File: config.mk
export PLATFORM = ihp-sg13g2
export DESIGN_NAME = operand_driver
export DESIGN_NICKNAME = d
export VERILOG_FILES = /design/src/rtl/operand_driver.sv
export SDC_FILE = /design/constraint.sdc
export NUM_CORES = 1
export LEC_CHECK = 0
export ABC_AREA = 1
export BUFFER_PORTS_ARGS = -buffer_cell sg13g2_buf_2
export CAP_MARGIN = 0
export CORE_MARGIN = 25
export CORE_UTILIZATION = 64
export DETAILED_ROUTE_END_ITERATION = 6
export PLACE_DENSITY = 0.87
export SYNTH_ARGS = -nofsm -noshare
export SYNTH_HDL_FRONTEND = slang
export SYNTH_SLANG_ARGS = --single-unit
File: constraint.sdc
create_clock -name clk_dut -period 2.9 [get_ports clk_dut]
set_input_delay 0.58 -clock clk_dut [delete_from_list [all_inputs] [get_ports clk_dut]]
set_output_delay 0.58 -clock clk_dut [all_outputs]
set_load 0.005 [all_outputs]
File: src/rtl/operand_driver.sv
// Operand driver: flushes the DUT, measures its latency with a probe, then aligns delayed operands.
// Optional feature macro: OPERAND_DRIVER_TIMEOUT_EN enables the PROBE timeout and the TIMEOUT state.
module operand_driver #(
  parameter  int unsigned WIDTH   = 32,
  parameter  int unsigned MAX_LAT = 15,
  localparam int unsigned LAT_W   = $clog2(MAX_LAT + 1)
) (
  input  logic             clk_dut,
  input  logic             reset_n,
  input  logic             i_start,
  input  logic [WIDTH-1:0] i_rand_a,
  input  logic [WIDTH-1:0] i_rand_b,
  input  logic [WIDTH-1:0] i_dut_out,
  output logic [WIDTH-1:0] o_drive_a,
  output logic [WIDTH-1:0] o_drive_b,
  output logic [WIDTH-1:0] o_drive_delayed_a,
  output logic [WIDTH-1:0] o_drive_delayed_b,
  output logic             o_delayed_valid,
  output logic [LAT_W-1:0] o_lat,
  output logic             o_lat_valid,
  output logic             o_timeout
);

  typedef enum logic [1:0] {FLUSH, PROBE, RUN, TIMEOUT} state_e;

  localparam logic [LAT_W-1:0] CNT_MAX = LAT_W'(MAX_LAT);

  state_e           state_q, state_d;
  logic [LAT_W-1:0] cnt_q, cnt_d;
  logic [LAT_W-1:0] lat_q, lat_d;
  logic             lat_valid_q, lat_valid_d;
  logic [WIDTH-1:0] base_q, base_d;
  logic [WIDTH-1:0] dly_a_q [1:MAX_LAT];
  logic [WIDTH-1:0] dly_b_q [1:MAX_LAT];
`ifdef OPERAND_DRIVER_TIMEOUT_EN
  logic             timeout_q, timeout_d;
`endif

  // State and measurement registers
  always_ff @(posedge clk_dut or negedge reset_n) begin
    if (!reset_n) begin
      state_q     <= FLUSH;
      cnt_q       <= '0;
      lat_q       <= '0;
      lat_valid_q <= 1'b0;
      base_q      <= '0;
`ifdef OPERAND_DRIVER_TIMEOUT_EN
      timeout_q   <= 1'b0;
`endif
    end else begin
      state_q     <= state_d;
      cnt_q       <= cnt_d;
      lat_q       <= lat_d;
      lat_valid_q <= lat_valid_d;
      base_q      <= base_d;
`ifdef OPERAND_DRIVER_TIMEOUT_EN
      timeout_q   <= timeout_d;
`endif
    end
  end

  // Next-state and measurement logic
  always_comb begin
    state_d     = state_q;
    cnt_d       = cnt_q;
    lat_d       = lat_q;
    lat_valid_d = lat_valid_q;
    base_d      = base_q;
`ifdef OPERAND_DRIVER_TIMEOUT_EN
    timeout_d   = timeout_q;
`endif
    case (state_q)
      FLUSH: begin
        if (cnt_q == CNT_MAX) begin
          base_d  = i_dut_out;
          cnt_d   = '0;
          state_d = PROBE;
        end else begin
          cnt_d = cnt_q + LAT_W'(1);
        end
      end
      PROBE: begin
        if (i_dut_out != base_q) begin
          lat_d       = cnt_q;
          lat_valid_d = 1'b1;
          state_d     = RUN;
        end else if (cnt_q == CNT_MAX) begin
`ifdef OPERAND_DRIVER_TIMEOUT_EN
          timeout_d   = 1'b1;
          lat_valid_d = 1'b0;
          state_d     = TIMEOUT;
`else
          // Saturate and keep waiting; a later change reports MAX_LAT
          cnt_d = cnt_q;
`endif
        end else begin
          cnt_d = cnt_q + LAT_W'(1);
        end
      end
      RUN, TIMEOUT: begin
        if (i_start) begin
          lat_d       = '0;
          lat_valid_d = 1'b0;
          cnt_d       = '0;
          state_d     = FLUSH;
`ifdef OPERAND_DRIVER_TIMEOUT_EN
          timeout_d   = 1'b0;
`endif
        end
      end
      default: state_d = FLUSH;
    endcase
  end

  // Zero drive while flushing, live random operands otherwise
  always_comb begin
    o_drive_a = '0;
    o_drive_b = '0;
    if (state_q != FLUSH) begin
      o_drive_a = i_rand_a;
      o_drive_b = i_rand_b;
    end
  end

  // Delay line of driven operands, shifting every cycle
  always_ff @(posedge clk_dut or negedge reset_n) begin
    if (!reset_n) begin
      for (int k = 1; k <= int'(MAX_LAT); k++) begin
        dly_a_q[k] <= '0;
        dly_b_q[k] <= '0;
      end
    end else begin
      dly_a_q[1] <= o_drive_a;
      dly_b_q[1] <= o_drive_b;
      for (int k = 2; k <= int'(MAX_LAT); k++) begin
        dly_a_q[k] <= dly_a_q[k-1];
        dly_b_q[k] <= dly_b_q[k-1];
      end
    end
  end

  // Tap select: tap 0 is the live drive
  always_comb begin
    o_drive_delayed_a = o_drive_a;
    o_drive_delayed_b = o_drive_b;
    for (int k = 1; k <= int'(MAX_LAT); k++) begin
      if (lat_q == LAT_W'(k)) begin
        o_drive_delayed_a = dly_a_q[k];
        o_drive_delayed_b = dly_b_q[k];
      end
    end
  end

  assign o_delayed_valid = (state_q == RUN);
  assign o_lat           = lat_q;
  assign o_lat_valid     = lat_valid_q;
`ifdef OPERAND_DRIVER_TIMEOUT_EN
  assign o_timeout       = timeout_q;
`else
  assign o_timeout       = 1'b0;
`endif

endmodule
==> results list, run 1 <==
* Result of the run: finished with violations
* Violated checks: fanout limit, setup timing
- The core region is 116000 um2.
* Critical path's slowest cell: dfrbpq_2
- Static Leakage: 2650 nW
- For this run, the number of standard cells in the final layout without fillers is 4576.
- Number of max-fanout violations in the final report: 1
- The global routing stage identified its most utilized layer as Metal2.
* Die X: 393 um
- In this run the worst setup path terminates at o_drive_delayed_a[10].
- Class of the tightest hold or removal check: flip-flop to flip-flop
- Post-CTS Hold Fix Bufs: 0
- The placed instances occupy a cell area of 78100 um2.
* RSZ-0062 raised after global routing: yes
- The design received a total of 0 well taps at floorplan.
- After layout, the minimum clock period comes to 3290 ps.
* Clock-pin slew reported for the worst setup and hold paths after clock tree synthesis: 30 ps
- Depth of the CTS H-tree: 5
* Wire length after detailed routing: 195 mm
* Number of global-route vias before repair: 30400
- Cells with a size suffix above 1 make up 31.2% of the layout.
- Clock Sinks: 1003
- Top FF cell, synth: dfrbpq_1
- Global routing usage on Metal4: 1.08%
* End-of-flow core utilization: 77.9%
* Top-level I/O count: 234
- Most common cell after layout, fill and taps aside: dfrbpq_1
* Maximum number of pins on one net before global-route repair: 17
* Placer congestion estimate: 0.544
- TritonCTS built the clock tree.
- Finish-stage setup viols: 63
- Summed area of non-filler cells in the final layout: 90700 um2
* Detail Route Antenna Nets: 0
- GRT Metal3 Usage: 18.1%
* Post-Syn Instances: 3696
- Worst Setup Start Kind: flip-flop
- The final route contains 34400 vias.
- In the final design database the tool counted 4674 nets.
* Net count after synthesis: 3795
- The tool flagged a number of max-cap violations equal to 0.
- Of all nets on the critical path, the largest fanout is 6.
- # rows: 90
- Syn_area_per_cell: 20.3 um2
* Residual overflow from global routing: 0
* GR Layer Usage Metal2: 34.3%
- For flop-to-flop paths, the worst setup slack is 990 ps.
- IR analysis of the VDD net gives a maximum drop of 21.1 mV.
* Power per cell area: 602 nW/um2
* Number of buffers inserted during clock tree synthesis: 175
- The number of max-slew violations in the final report came to 0.
- Sequential share of the synthesized area: 65.4%
- Post-synthesis sequential element count: 1003
- In this run the deepest clock path goes through 4 buffers.
- The die covers 154000 um2.
- Worst clock skew: 21.0 ps
* Pre-antenna DRT Iters: 5
- After layout, the worst path uses 113% of the clock period.
- Fin. Hold Viols: 0
- Synth Cell Area: 75200 um2
- Relative to the synthesized area, the layout overhead comes to 20.7%.
* Crit end category: output pin
- Timing would allow up to 304 MHz.
* Crit Reg-Reg Startpoint: base_q[2]
* Depth of the worst register-to-register path: 10
- Ordered cell list for the critical path: buf_2, nor2_2, nand2_2, buf_8, buf_8, o21ai_1, o21ai_1, o21ai_1, nand2_1, nand2b_2, nand2_2, nand2_2, nand3_1, nand2b_2, nand2_2, nand2_2, nand2_2, nand2_2, nand2_2, nand2_2, nand2_2, buf_2
* Tightest slew margin relative to the limit: 83.6%
* Average wire per cell in the routed design: 42.6 um
- Pre-CTS setup slack: 67.7 ps
- Clock root buffer master: buf_16
- Class of the most critical setup path: flip-flop to output pin
* Iteration-0 DRC Markers: 3636
- Ant diodes: 0
* Worst Path Required: 2320 ps
* Port bufs: 232
* First-pass GRT wire length: 235 mm
- For the pin with the worst max-slew slack, the measured transition is 410 ps.
- Number of antenna violations at the first check in global routing: 0
- Warning count from the yosys run: 1
- Global routing used 12.9% of the available tracks.
- Clock latency on the worst-skew pair, taken at its later pin, is 410 ps.
- CP peak stage delay: 230 ps
- Data on the critical path arrives at its endpoint at 2710 ps.
- Final WS setup: -387 ps
- Effective utilization at floorplan: 64.6%
- The top cell types in the final layout, fill and taps aside, are dfrbpq_1 (998), nand2_2 (588), a21oi_1 (506).
* Number of instances in the placed design: 4285
* Die Y: 393 um
* Endpoint of the most critical register-to-register path: cnt_q[1]
- CP dominant cell by count: nand2_2
* Netlist cell types: 34
- The wire-length estimate of the detail-placed layout is 91.9 mm.
- For this run, design rule violations remaining after detail routing come to 0.
- In this run the worst setup path begins at o_lat[1].
* Post-detailed-route via-to-cell ratio: 7.52
-- cell type report --
class                           count  area (um2)
Multi-Input combinational cell   2167       21500
Sequential cell                  1003       49100
Clock buffer                      178        8070
Fill cell                        3384       25700
Inverter                          292        1720
Timing Repair Buffer              935       10300
Tie cell                            1        7.26
-- layer usage --
| layer | routed length [um] | vias up |
|---|---|---|
| Metal1 | - | 14500 |
| Metal2 | 95900 | 16900 |
| Metal3 | 72600 | 2956 |
| Metal4 | 26200 | 59 |
| Metal5 | 257 | - |
-- cell families (layout without fill, tap and decap cells) --
group	Yosys count	count (layout)	synth area share, %
simple gates	1326	1326	16.0
compound gates	781	781	9.82
mux	30	30	0.724
xor+xnor	30	30	0.579
flops	1003	1003	65.4
buf+inv	525	1405	7.49
other cells	1	1	0.00966
-- registers in the layout, summed over array words and instances, names as in the netlist --
register	count
dly_b_q	480
dly_a_q	480
o_lat_valid	1
base_q	32
state_q	2
cnt_q	4
o_lat	4
-- what timing repair did --
| action | 4_1_cts | 5_1_grt |
|---|---|---|
| endpoints found under the setup margin | 64 | 64 |
| hold endpoints to repair | 0 | 0 |
| resized for setup | 247 | 417 |
| pin swaps | 65 | 145 |
| setup buffers | 52 | 67 |
-- worst max-delay path: cells and delay by family (launching register included) --
kind / cells / cell delay (ps)
compound gates: 3 / 580
buf+inv: 4 / 360
flops: 1 / 230
simple gates: 15 / 1110
-- Yosys cell counts (2+ instances only) --
library cell | count | share of area [%]
xor2_1 | 27 | 0.52
nand2_2 | 335 | 4.9
nand2b_1 | 131 | 1.6
nor2b_1 | 62 | 0.75
buf_1 | 40 | 0.39
dfrbpq_1 | 1003 | 65
a21o_1 | 33 | 0.56
nand2b_2 | 53 | 1.0
buf_4 | 31 | 0.60
inv_1 | 275 | 2.0
nand2_1 | 509 | 4.9
mux2_1 | 30 | 0.72
a21oi_2 | 32 | 0.62
nor2_2 | 27 | 0.39
inv_8 | 5 | 0.12
a21oi_1 | 526 | 6.3
o21ai_1 | 189 | 2.3
buf_16 | 18 | 1.1
buf_8 | 55 | 1.7
xnor2_1 | 3 | 0.058
inv_2 | 7 | 0.068
buf_2 | 38 | 0.46
nor2_1 | 27 | 0.26
nor4_1 | 6 | 0.087
dlygate4sd1_1 | 5 | 0.097
nand3_1 | 171 | 2.1
dlygate4sd2_1 | 46 | 0.89
inv_4 | 5 | 0.072
nor3_1 | 2 | 0.024
-- through the flow --
stage	hold slack [ps]	setup TNS, ps	power, mW
after floorplan	191	0	32.4
after global placement	192	0	35.9
after detailed placement	193	0	36.4
after CTS	167	-896	51.1
after global routing	134	-21060	56.3
final	183	-9910	54.6
-- how the worst min path moves through the flow --
stage | slack [ps] | from | cells past startpoint | end
3_3_place_gp | 190 | dly_a_q[459] | 0 | dly_a_q[427]
6_report | 180 | dly_b_q[196] | 0 | dly_b_q[164]
5_1_grt | 130 | dly_b_q[58] | 0 | dly_b_q[26]
3_5_place_dp | 190 | dly_b_q[389] | 0 | dly_b_q[357]
4_1_cts | 170 | dly_b_q[196] | 0 | dly_b_q[164]
2_1_floorplan | 190 | dly_a_q[193] | 0 | dly_a_q[161]
-- where the power goes --
| group | internal (mW) | switching, mW |
|---|---|---|
| Combinational | 5.83 | 9.12 |
| Sequential | 24.4 | 1.68 |
| Clock | 8.94 | 4.64 |
| Total | 39.2 | 15.4 |
Note: power is estimated with default switching activity, not from simulation.
==> inputs of run 2 (changes only) <==
MAX_ROUTING_LAYER = Metal4   (was unset)
==> results list, run 2 (synthesis gave the netlist of run 1 again) <==
- The worst setup path is launched from a flip-flop.
* Crit end category: output pin
- The checks that failed: fanout limit, setup timing.
- Worst Path Required: 2320 ps
- After detailed routing, the total wire length is 191 mm.
- Finish-stage setup viols: 64
- Depth of the CTS H-tree: 5
- Number of filler instances in the final layout: 3352
- Before CTS, the worst setup slack after placement is 67.7 ps.
- Hold Path Depth: 0
* End-of-flow core utilization: 77.9%
* Die X: 393 um
- The startpoint identified for the worst register-to-register timing path is base_q[10].
- Class of the tightest hold or removal check: flip-flop to flip-flop
* Multi-input combinational cell area: 21500 um2
- Summing all flip-flop and latch instances after layout gives 49100 um2.
- Setup repair after global routing could not meet its margin everywhere.
- Clock latency at the later pin of the worst-skew pair: 410 ps
- End of the worst hold path: dly_b_q[164]
- The worst register-to-register path ends at cnt_q[2].
- The number of cells on the worst reg-to-reg path is 10.
- The die covers 154000 um2.
* Maximum number of pins on one net before global-route repair: 17
- Fin. Hold Viols: 0
- The finished cells cover 90700 um2.
- Buffers placed on the I/O ports in this run total 232.
- Regs by FF count: dly_a_q (480), dly_b_q (480), base_q (32)
- The library cells used most frequently in the layout, excluding fill and tap cells, are dfrbpq_1 (998), nand2_2 (587), a21oi_1 (506).
- The number of max-fanout violations in the final report is 1.
- Ant diodes: 0
* Most common cell after layout, fill and taps aside: dfrbpq_1
- Counting the buffers created by CTS gives 175.
* Static Leakage: 2650 nW
- Top-level I/O count: 234
* Tot GR Track Use: 17.9%
- Number of antenna violations at the first check in global routing: 0
* # rows: 90
- The first TritonRoute pass finished after 6 iterations.
- Timing would allow up to 308 MHz.
- After detailed routing, the number of remaining DRC violations is 0.
* Growth of design area from synthesis to finish: 20.7%
- Final WS setup: -346 ps
- Power spread over the standard cell area amounts to 601 nW/um2.
- Routability-driven placement finished with a final weighted congestion of 0.678.
* First-pass GRT wire length: 236 mm
* Tapcell Cnt: 0
* Iteration-0 DRC Markers: 3888
- Detail Route Antenna Nets: 0
- The setup check on the worst reg-to-reg path leaves a slack of 990 ps.
* Result of the run: finished with violations
* Effective utilization at floorplan: 64.6%
- Final period utilization: 112%
- Launch instance of the worst min-delay path: dly_b_q[196]
- Clock-pin slew was measured on the worst setup and hold paths at 30 ps.
- Final critical delay including setup and external delays: 3250 ps
- Data arrives at the worst endpoint at 2670 ps.
- Residual overflow from global routing: 0
- Peak VDD IR: 9.96 mV
- CTS tree: done
- Clock Sinks: 1003
- Routed vias: 33900
- Cell Area, Placed: 78100 um2
* Die Y: 393 um
- The tree is rooted in a buf_16.
* Core Region: 116000 um2
- Proportion of layout cells with a drive suffix above 1: 31.1%
* Worst clock skew: 15.6 ps
- Tightest slew margin relative to the limit: 85.3%
* Post-detailed-route via-to-cell ratio: 7.42
- The tool flagged a number of max-cap violations equal to 0.
- Tracing the worst setup path back leads to its startpoint at o_lat[1].
- Dividing the detail-routed wire length by the instance count gives 41.7 um.
- Biggest fanout along the worst timing path: 7
* Slew at the pin closest to its max-slew limit: 369 ps
- Post-CTS Hold Fix Bufs: 0
* Worst-case clock buffer depth: 4
- The via count of the first global-routing pass came to 30700.
- Slew Viols, Final: 0
- Placed wire-length estimate: 91.9 mm
* Number of nets in the finished design: 4671
- The critical path is of the flip-flop to output pin type.
==> run 2: cell types whose count changed in the layout (fill, tap and decap cells not counted), moves of 2 or more <==
cell      change
nand2b_1      +2
buf_1         +3
buf_2         -2
buf_16        +6
buf_8        -14
inv_8         -2
buf_4         +4
nand2b_2      -2
==> run 2: power by group <==
group / total (mW) / internal [mW] / switching, mW
registers: 26.0 / 24.4 / 1.62
clock network: 13.5 / 8.94 / 4.58
logic: 15.0 / 5.89 / 9.09
total: 54.5 / 39.2 / 15.3
==> run 2: how the worst max path moves through the flow <==
stage / endpoint / slack (ps) / cells after the start
2_1_floorplan: o_drive_delayed_a[21] / 860 / 22
3_3_place_gp: o_drive_delayed_b[31] / 250 / 22
3_5_place_dp: o_drive_delayed_b[9] / 70 / 18
4_1_cts: o_drive_delayed_b[6] / -80 / 21
5_1_grt: o_drive_delayed_a[22] / -490 / 22
6_report: o_drive_delayed_a[22] / -350 / 22
==> run 2: cell type report <==
cell class              count  share of cell area (%)
repair buffers            932                    11.3
multi-input cells        2167                    23.7
inverters                 292                    1.91
tie cells                   1                 0.00800
clock buffers             178                    8.90
flip-flops and latches   1003                    54.2
==> run 2: what timing repair did <==
item | in CTS | in global routing
hold endpoints to repair | 0 | 0
setup buffers | 52 | 62
gates cloned | 0 | 0
resized for setup | 247 | 397
pin swaps | 65 | 142
setup endpoints to repair | 64 | 64
==> run 2: routing by layer <==
| metal | track usage [%] | vias up | routed length (um) | share of wire (%) |
|---|---|---|---|---|
| Metal3 | 18.1 | 2715 | 71400 | 37 |
| Metal5 | - | - | 0 | 0 |
| Metal2 | 34.2 | 16700 | 96100 | 50 |
| Metal4 | 1.20 | 0 | 23300 | 12 |
| Metal1 | - | 14500 | - | - |
==> run 2: through the flow <==
step	power [mW]	hold slack, ps	TNS (ps)	cells
6_report	54.5	193	-10280	4573
5_1_grt	56.2	163	-21110	4573
4_1_cts	51.1	167	-896	4513
3_5_place_dp	36.4	193	0	4285
3_3_place_gp	35.9	192	0	4284
2_1_floorplan	32.4	191	0	3696
==> run 2: critical path: stages, from the launching register on <==
cell and delay, ps:
dfrbpq_2 230, buf_8 100, buf_8 70, nor2_2 90, inv_4 40, nor2_2 130, inv_4 80, buf_16 90
buf_16 80, buf_1 70, o21ai_1 120, a21oi_2 60, o21ai_1 190, nand3_1 170, nand3_1 90, nand3_1 150
nand2_2 70, nand2_2 60, nand2_2 50, nand2_2 60, nand2_2 50, nand2_2 90, buf_2 110
==> inputs of run 3 (changes only) <==
BUFFER_PORTS_ARGS = -buffer_cell sg13g2_buf_1   (was -buffer_cell sg13g2_buf_2)
==> results list, run 3 (synthesis gave the netlist of run 1 again) <==
- The flow ran to the end, but the final reports show violations.
* Violated checks: fanout limit, setup timing
* Part of the power in combinational logic: 27.5%
* Peak clock frequency supported by timing: 311 MHz
* Tapcell Cnt: 0
* Die X: 393 um
- Number of max-fanout violations in the final report: 1
- Worst-case clock buffer depth: 4
- Crit end category: output pin
- The worst-case IR drop observed on VDD is 9.32 mV.
- Clock Sinks: 1003
- Top-level I/O count: 234
- Average wire per cell in the routed design: 41.0 um
- The multi-input combinational cells in the finished layout cover a total of 21600 um2.
* Power per cell area: 604 nW/um2
- Switching portion of total power: 27.8%
- Setup violations remaining at the end of the flow were counted as 60.
- Of the total power, registers draw 47.6%.
- Final routed DRC violation total: 0
* Clock latency at the later pin of the worst-skew pair: 430 ps
- Iteration-0 DRC Markers: 3839
- Entering global routing, the biggest net connects 17 pins.
* CTS tree: done
- Clock root buffer master: buf_16
* Tightest slew margin relative to the limit: 77.3%
- Growth of design area from synthesis to finish: 20.3%
- The path class of the tightest hold or removal check is flip-flop to flip-flop.
- Final cell count without fillers: 4547
- In this run the standard cell core region covers 116000 um2.
- Setup tns final: -7350 ps
* First-pass GRT wire length: 239 mm
- Routed vias: 33700
* Slew Viols, Final: 0
- Ant diodes: 0
* Slew at the pin closest to its max-slew limit: 568 ps
* Worst clock skew: 41.7 ps
- The worst path uses 111% of the clock period.
- The worst setup path is launched from a flip-flop.
* Tot GR Track Use: 18.1%
- Worst EP arrival: 2640 ps
- The initial utilization of the core area, before any placement, comes to 64.6%.
* Depth of the CTS H-tree: 5
- Static Leakage: 2660 nW
- Once detail routing completed, the nets flagged for antenna violations numbered 0.
- Number of buffers inserted during clock tree synthesis: 175
* # rows: 90
- Wire length after detailed routing: 187 mm
- Number of antenna violations at the first check in global routing: 0
- Reg area: 49100 um2
- The worst path in the final design needs a cycle of 3220 ps, including I/O delays and setup.
* Worst Path Required: 2320 ps
- Summed over all nets, the switching power comes to 15.2 mW.
* RSZ-0062 raised after global routing: yes
- In the routed layout, each cell is associated on average with a via count of 7.41.
* Maxcap violations: 0
- Clock-pin slew reported for the worst setup and hold paths after clock tree synthesis: 30 ps
- Internal Pwr Total: 39.4 mW
- Residual overflow from global routing: 0
- The via count of the first global-routing pass came to 31000.
* Final WS setup: -319 ps
* Area of the die: 154000 um2
* Number of nets in the finished design: 4645
- In this run, the clock network consumes 24.9% of the power.
- The wire-length estimate of the detail-placed layout is 91.4 mm.
- Including well taps, the total number of placed cells is 4270.
- Biggest fanout along the worst timing path: 8
- Most frequent cells in the layout: dfrbpq_1 (998), buf_1 (615), nand2_2 (597)
* Regs by FF count: dly_a_q (480), dly_b_q (480), base_q (32)
* Number of filler instances in the final layout: 3411
* Placer congestion estimate: 0.673
* Fin. Hold Viols: 0
* Proportion of layout cells with a drive suffix above 1: 27.7%
- Total Power: 54.6 mW
- Port buffering added 232 buffers.
- Before antenna repair, the detailed router went through 5 iterations.
- Die Y: 393 um
* End-of-flow core utilization: 77.7%
* Class of the most critical setup path: flip-flop to output pin
- Leaving out fill and tap cells, the most frequent cell in the layout is dfrbpq_1.
==> run 3: power by group through the flow <==
stage	Clock, mW	Combinational, mW	Sequential (mW)
2_1_floorplan	0	7.16	25.2
3_3_place_gp	0	10.5	25.4
3_5_place_dp	0	10.9	25.6
4_1_cts	13.2	12.4	25.6
5_1_grt	14.0	16.1	26.2
6_report	13.6	15.0	26.0
==> run 3: per-stage QoR <==
stage          hold slack, ps  cell area, um2  worst slack (ps)
2_1_floorplan             191           75200               858
3_3_place_gp              192           77600               223
3_5_place_dp              193           77600              99.5
4_1_cts                   175           87400             -93.1
5_1_grt                  50.8           90400              -556
6_report                  172           90400              -319
==> run 3: final timing paths <==
check                        startpoint                     to  slack, ps  depth (start not counted)
max reg2reg                  base_q[16]               cnt_q[0]        910                         10
max                            o_lat[1]  o_drive_delayed_a[12]       -320                         23
min in group asynchronous       reset_n           dly_a_q[368]        690                          1
max in group asynchronous       reset_n           dly_a_q[276]       1150                          6
min reg2reg                dly_b_q[183]           dly_b_q[151]        170                          0
min                        dly_b_q[183]           dly_b_q[151]        170                          0
==> run 3: cell type report <==
class | count | share of cell area, %
tie cells | 1 | 0.00802
repair buffers | 906 | 10.9
inverters | 292 | 1.90
multi-input cells | 2167 | 23.9
clock buffers | 178 | 8.93
flip-flops and latches | 1003 | 54.3
==> run 3: repair_timing <==
item | in CTS | in global routing
setup buffers | 50 | 54
hold buffers | 0 | 0
resized for setup | 325 | 425
pin swaps | 59 | 145
setup endpoints to repair | 64 | 64
==> run 3: routing by layer <==
metal / global-route usage, % / wire length, um
Metal2: 34.7 / 95100
Metal3: 18.1 / 70600
Metal4: 1.45 / 20800
Metal5: - / 0
==> run 3: worst max-delay path: stages, from the launching register on <==
cell and delay, ps:
dfrbpq_2 210, buf_1 90, nand2_2 100, nor2_2 150
buf_2 130, buf_8 100, buf_2 120, a21oi_1 60
o21ai_1 80, o21ai_1 170, nand2_1 100, nand2b_2 70
nand2_2 50, nand2_1 90, nand3_1 80, nand2b_2 60
nand2_2 50, nand2_1 90, nand2_2 60, nand2_1 90
nand2_2 50, nand2_1 60, nand2_2 50, buf_8 80
